## src/rtl/rf_mem_pkg.sv

```systemverilog
// Shared types and helpers for the rf_mem_2p register-file memory.
// Holds the clear FSM states, the read-latency check and lane parity.
package rf_mem_pkg;

  typedef enum logic {
    RF_CLEAR = 1'b0,
    RF_READY = 1'b1
  } rf_state_e;

  localparam int PAR_W = 64;

  function automatic bit rd_lat_ok(input int lat);
    return (lat == 1) || (lat == 2);
  endfunction

  function automatic logic lane_parity(
    input logic [PAR_W-1:0] data
  );
    return ^data;
  endfunction

endpackage

```

## src/rtl/rf_mem_clr_seq.sv

```systemverilog
// Clear sequencer: sweeps zeros into every word after reset or clr_req.
// The FSM is in READY (init_done) only once the last word has been zeroed.
module rf_mem_clr_seq
  import rf_mem_pkg::*;
#(
  parameter int ADDR_WIDTH = 4,
  parameter int DEPTH      = 16
) (
  input  logic                  clk,
  input  logic                  rst_n,
  input  logic                  clr_req,
  output logic                  clr_we,
  output logic [ADDR_WIDTH-1:0] clr_addr,
  output logic                  init_done
);

  localparam logic [ADDR_WIDTH-1:0] LAST =
    ADDR_WIDTH'(DEPTH - 1);

  rf_state_e             r_state;
  rf_state_e             w_state_nx;
  logic [ADDR_WIDTH-1:0] r_cnt;
  logic [ADDR_WIDTH-1:0] w_cnt_nx;

  always_ff @(posedge clk or negedge rst_n) begin
    if (!rst_n) begin
      r_state <= RF_CLEAR;
      r_cnt   <= '0;
    end else begin
      r_state <= w_state_nx;
      r_cnt   <= w_cnt_nx;
    end
  end

  always_comb begin
    w_state_nx = r_state;
    w_cnt_nx   = r_cnt;
    unique case (r_state)
      RF_CLEAR: begin
        if (r_cnt == LAST) begin
          w_state_nx = RF_READY;
          w_cnt_nx   = '0;
        end else begin
          w_cnt_nx = r_cnt + 1'b1;
        end
      end
      RF_READY: begin
        if (clr_req) w_state_nx = RF_CLEAR;
      end
      default: begin
        w_state_nx = RF_CLEAR;
        w_cnt_nx   = '0;
      end
    endcase
  end

  assign clr_we    = (r_state == RF_CLEAR);
  assign clr_addr  = r_cnt;
  assign init_done = (r_state == RF_READY);

endmodule

```

## src/rtl/rf_mem_2p.sv

```systemverilog
// Pseudo dual-port register file: lane enables, write-first bypass,
// RD_LAT 1/2 read pipe, clear sweep. Parity via RF_MEM_2P_PARITY_EN.
module rf_mem_2p
  import rf_mem_pkg::*;
#(
  parameter int ADDR_WIDTH = 4,
  parameter int DATA_WIDTH = 16,
  parameter int DEPTH      = 16,
  parameter int LANE_WIDTH = 8,
  parameter int RD_LAT     = 1
) (
  input  logic                             clk,
  input  logic                             rst_n,
  input  logic                             clr_req,
  output logic                             init_done,
  input  logic                             wr_en,
  input  logic [ADDR_WIDTH-1:0]            wr_addr,
  input  logic [DATA_WIDTH-1:0]            wr_data,
  input  logic [DATA_WIDTH/LANE_WIDTH-1:0] wr_be,
  input  logic                             rd_en,
  input  logic [ADDR_WIDTH-1:0]            rd_addr,
  output logic [DATA_WIDTH-1:0]            rd_data,
  output logic                             rd_valid,
  output logic                             rd_perr
);

  localparam int LANES = DATA_WIDTH / LANE_WIDTH;
  localparam logic [ADDR_WIDTH:0] DEPTH_W =
    (ADDR_WIDTH + 1)'(DEPTH);

  if (!rd_lat_ok(RD_LAT)) begin : g_bad_lat
    $error("rf_mem_2p: RD_LAT must be 1 or 2");
  end

  logic                  w_clr_we;
  logic [ADDR_WIDTH-1:0] w_clr_addr;
  logic                  w_ready;

  rf_mem_clr_seq #(
    .ADDR_WIDTH (ADDR_WIDTH),
    .DEPTH      (DEPTH)
  ) u_clr (
    .clk       (clk),
    .rst_n     (rst_n),
    .clr_req   (clr_req),
    .clr_we    (w_clr_we),
    .clr_addr  (w_clr_addr),
    .init_done (w_ready)
  );

  assign init_done = w_ready;

  logic w_wr_inr;
  logic w_rd_inr;
  logic w_wr_ok;
  logic w_rd_acc;
  logic w_byp;

  assign w_wr_inr = ({1'b0, wr_addr} < DEPTH_W);
  assign w_rd_inr = ({1'b0, rd_addr} < DEPTH_W);
  assign w_wr_ok  = w_ready & wr_en & ~clr_req & w_wr_inr;
  assign w_rd_acc = w_ready & rd_en & ~clr_req;
  assign w_byp    = w_wr_ok & (wr_addr == rd_addr);

  // Clear sweep owns the write port while not READY
  logic                  w_we;
  logic [ADDR_WIDTH-1:0] w_waddr;
  logic [DATA_WIDTH-1:0] w_wdata;
  logic [LANES-1:0]      w_wbe;

  assign w_we    = w_clr_we | w_wr_ok;
  assign w_waddr = w_clr_we ? w_clr_addr : wr_addr;
  assign w_wdata = w_clr_we ? '0 : wr_data;
  assign w_wbe   = w_clr_we ? '1 : wr_be;

  logic [DATA_WIDTH-1:0] r_ram [DEPTH];

  always_ff @(posedge clk) begin
    if (w_we) begin
      for (int i = 0; i < LANES; i++) begin
        if (w_wbe[i])
          r_ram[w_waddr][i*LANE_WIDTH +: LANE_WIDTH] <=
            w_wdata[i*LANE_WIDTH +: LANE_WIDTH];
      end
    end
  end

`ifdef RF_MEM_2P_PARITY_EN
  logic [LANES-1:0] r_par [DEPTH];

  always_ff @(posedge clk) begin
    if (w_we) begin
      for (int i = 0; i < LANES; i++) begin
        if (w_wbe[i])
          r_par[w_waddr][i] <= lane_parity(
            PAR_W'(w_wdata[i*LANE_WIDTH +: LANE_WIDTH]));
      end
    end
  end
`endif

  logic [DATA_WIDTH-1:0] w_rword;
  logic                  w_rerr;

  // Bypassed lanes carry fresh parity, so only stored lanes can mismatch
  always_comb begin
    w_rword = '0;
    w_rerr  = 1'b0;
    if (w_rd_inr) begin
      w_rword = r_ram[rd_addr];
      for (int i = 0; i < LANES; i++) begin
        if (w_byp && wr_be[i]) begin
          w_rword[i*LANE_WIDTH +: LANE_WIDTH] =
            wr_data[i*LANE_WIDTH +: LANE_WIDTH];
        end
`ifdef RF_MEM_2P_PARITY_EN
        else if (lane_parity(PAR_W'(
                   r_ram[rd_addr][i*LANE_WIDTH +: LANE_WIDTH]))
                 != r_par[rd_addr][i]) begin
          w_rerr = 1'b1;
        end
`endif
      end
    end
  end

  logic                  r_v1;
  logic                  r_e1;
  logic [DATA_WIDTH-1:0] r_d1;

  always_ff @(posedge clk or negedge rst_n) begin
    if (!rst_n) begin
      r_v1 <= 1'b0;
      r_e1 <= 1'b0;
      r_d1 <= '0;
    end else begin
      r_v1 <= w_rd_acc;
      r_e1 <= w_rd_acc & w_rerr;
      if (w_rd_acc) r_d1 <= w_rword;
    end
  end

  if (RD_LAT == 2) begin : g_lat2
    logic                  r_v2;
    logic                  r_e2;
    logic [DATA_WIDTH-1:0] r_d2;

    always_ff @(posedge clk or negedge rst_n) begin
      if (!rst_n) begin
        r_v2 <= 1'b0;
        r_e2 <= 1'b0;
        r_d2 <= '0;
      end else begin
        r_v2 <= r_v1;
        r_e2 <= r_v1 & r_e1;
        if (r_v1) r_d2 <= r_d1;
      end
    end

    assign rd_valid = r_v2;
    assign rd_perr  = r_e2;
    assign rd_data  = r_d2;
  end else begin : g_lat1
    assign rd_valid = r_v1;
    assign rd_perr  = r_e1;
    assign rd_data  = r_d1;
  end

endmodule

```

## config.mk

```make
export PLATFORM = asap7
export DESIGN_NAME = rf_mem_2p
export DESIGN_NICKNAME = d
export VERILOG_FILES = /design/src/rtl/rf_mem_pkg.sv /design/src/rtl/rf_mem_clr_seq.sv /design/src/rtl/rf_mem_2p.sv
export SDC_FILE = /design/constraint.sdc
export NUM_CORES = 1
export LEC_CHECK = 0
export BUFFER_PORTS_ARGS = -buffer_cell BUFx2_ASAP7_75t_R
export CAP_MARGIN = 30
export CORE_ASPECT_RATIO = 1.4
export CORE_MARGIN = 0.75
export CORE_UTILIZATION = 45
export CORNER = BC
export CTS_CLUSTER_DIAMETER = 10
export CTS_CLUSTER_SIZE = 12
export DETAILED_ROUTE_END_ITERATION = 8
export PLACE_DENSITY = 0.59
export SETUP_SLACK_MARGIN = 50.0
export SYNTH_ARGS = -nofsm -noshare
export SYNTH_HDL_FRONTEND = slang
export SYNTH_SLANG_ARGS = --single-unit
```

## constraint.sdc

```tcl
# times in ps, capacitances in fF
create_clock -name clk -period 410 [get_ports clk]
set_clock_uncertainty 15 [all_clocks]
set_input_delay 20.5 -clock clk [delete_from_list [all_inputs] [get_ports clk]]
set_output_delay 20.5 -clock clk [all_outputs]
set_load 5 [all_outputs]
```

==> metrics.md <==
| Metric | Value |
|---|---|
| Post-synthesis register bit count | `between 200 and 300` |
| Fmax | `around 3400 MHz` |
| Design Area, Final | `206 sq um` |
| Post-Synthesis Cells | `1464` |
| Final Hold Viols | `0` |
| CORE AREA | `approximately 430 sq um` |
| Post-route setup TNS | `0 ps` |
| Yosys warnings | `1` |
| Die width | `19.1 microns` |
| RSZ-0062 raised after global routing | `false` |
| Setup WS post-layout | `~120 ps` |
| WP data required | `between 400 and 500 ps` |
| M4 routed WL | `roughly 290 microns` |
| Most common cell after layout, fill and taps aside | `AO21x1` |
| WL M3 | `between 2000 and 2500 microns` |
| N_diodes | `0` |
| Status | `completed` |
| Sink Count | `roughly 280` |
| CTS Root Cell | `BUFx8` |
| Mean number of vias per cell | `roughly 7.6` |
| Static leakage | `129 nW` |
| Sequential fraction of the synthesis area | `a little over two fifths` |
| Fillers | `approximately 2100` |
| Critical Path End Type | `register` |
| Maximum vdd drop | `between 0.006 and 0.007 V` |
| Overflow after GRT | `0` |
| Worst Path Max Fanout | `25` |
| Relative slew margins | `55.9%` |
| Syn_area_per_cell | `0.133 sq um` |
| Post-route ant nets | `0` |
| Clock Latency Late Sink | `between 70 and 80 ps` |
| Setup Buffers After CTS | `0` |
| WL/cell | `between 2 and 2.5 microns` |
| Synth-to-Final Area Change | `5.60%` |
| DP Area | `slightly below 200 sq um` |
| Max-cap violations | `0` |
| Critical path launch point type | `register` |
| Total Power | `around 5.5 mW` |
| H-tree depth | `1` |
| Post-synth cell types | `36` |
| Die ar. | `about 500 sq um` |
| # IOs | `50` |
| Max clock buf depth | `3` |
| Vias in the first global route | `approximately 11000` |
| Worst Hold Class | `in2reg` |
| PortBufs | `48` |
| Crit Path Category | `reg2reg` |
| Worst slew pin tran | `approximately 140 ps` |
| DRT M2 WL | `1800 microns` |
| Num CTS Buffers | `27` |
| Synth top area share | `38.3%` |
| 1st-iter DRT viols | `about 320` |
| Die Ht | `between 20 and 30 microns` |
| Fin nets | `between 1500 and 2000` |
| TritonCTS clock tree | `built` |
| Final period utilization | `between 70% and 80%` |
| Largest net degree at the start of global routing | `57` |
| Final setup fails | `0` |
| Most frequent cells in the layout | `AO21x1 (305), DFFHQNx1 (256), NOR2x1 (181), AND2x2 (139), BUFx2 (103)` |
| Ys async rst share | `7.91%` |
| Largest cells by area after synthesis | `DFFHQNx1 (38%), AO21x1 (14%), NOR2x1 (8.1%)` |
| Row count | `90` |
| Fraction of layout cells with a size suffix above 1 | `30.0%` |
| Mapped Area | `between 150 and 200 sq um` |
| Total track usage | `approximately 10%` |
| DP Worst Slack | `~120 ps` |
| Final Util | `between 40% and 50%` |
| DR DRC count | `0` |
| Max-slew violations | `0` |
| Pwr dens | `about 27000 mW/mm^2` |
| Post-detailed-routing wire length | `about 4200 microns` |
| Starting Density | `between 40% and 50%` |
| Worst Path Arrival | `about 340 ps` |
| First-pass GRT wire length | `6330 microns` |
| Vias | `12800` |
| Reg clk slew, reported paths | `roughly 10 ps` |
| Final HPWL DP | `between 2000 and 3000 microns` |
| Tmin final | `approximately 290 ps` |
| Area leader, netlist | `DFFHQNx1` |
| RePlAce Congestion | `0.536` |
| Top_reg_cell synth | `DFFHQNx1` |
| Pre-antenna DRT Iters | `4` |
==> path summary, 6_finish.rpt <==
path                       slack, ps  depth (start not counted)         endpoint       startpoint
max in group asynchronous        319                          8      rd_data[11]            rst_n
hold / removal                     4                          5    r_ram[10][15]      wr_data[15]
setup / recovery                 117                          5     r_ram[1][15]  u_clr.init_done
setup reg to reg                 117                          5     r_ram[1][15]  u_clr.init_done
min in group asynchronous          5                          7  u_clr.init_done            rst_n
hold reg to reg                   30                          2      r_ram[1][6]      r_ram[1][6]
==> per-stage QoR <==
stage | hold WS [ps] | cells
3_3_place_gp | 18.1 | 1593
5_1_grt | 0.902 | 1678
4_1_cts | 0.0454 | 1678
6_report | 3.79 | 1678
3_5_place_dp | 17.7 | 1593
2_1_floorplan | -11.4 | 1485
==> kinds of logic (layout without fill, tap and decap cells) <==
group	after synthesis	count (layout)	share of synthesized area, %
AO/OA/AOI/OAI	500	500	26.2
XOR/XNOR	5	5	0.419
buffers and inverters	192	205	7.85
flip-flops	278	278	42.6
other	2	23	0.0449
AND/OR/NAND/NOR	487	487	22.8
==> worst max-delay path, stage by stage (launching register included) <==
cell,delay [ps]
DFFASRHQNx1,58
INVx8,19
NOR2x2,16
AO32x1,57
NAND3x1,74
OA21x2,31
==> cell usage after synthesis, drive strengths merged, types with 3 or more instances <==
cell type / n
AO21: 307
DFFHQN: 256
NOR2: 182
AND2: 145
BUF: 128
NAND2: 89
INV: 64
OA21: 64
OA211: 54
AND3: 35
AO221: 33
DFFASRHQN: 22
OAI22: 16
OR2: 16
OA222: 10
AO32: 8
NAND3: 8
OR3: 6
OR4: 6
XNOR2: 5
AO31: 4
OAI21: 3
==> power by group <==
part           internal, mW  leakage, nW  switching, mW
clock network         0.601         8.89          0.409
registers              2.01         44.0          0.338
logic                  1.08         76.0           1.05
==> routing by layer <==
metal	GRT usage (%)	vias to the layer above	part of all wire (%)
M2	24.9	7254	43
M4	1.67	57	6.9
M3	20.5	535	48
M5	1.52	0	1.5
M7	0	-	0
M6	0	0	0
M1	-	4976	-
==> sequential cells by signal (all words and copies together) (netlist names) <==
name and count:
r_ram 256, rd_data 16, u_clr.clr_addr 4, rd_valid 1, u_clr.init_done 1
==> timing repair <==
item                      CTS  global route
resized for setup           0             0
hold endpoints to repair  295             0
hold buffers               48             0
==> cell type report <==
type                       instances  area, sq um  share of cell area (%)
sequential                       278         83.0                    40.4
timing repair buffer             104         8.00                    3.89
clock inverter                     2        0.292                   0.142
multi-input combinational        992         96.3                    46.9
tap                              180         5.25                    2.55
clock buffer                      35         8.81                    4.28
tie                               23         1.01                   0.489
inverter                          64         2.92                    1.42
(Power assumes the default switching activity.)
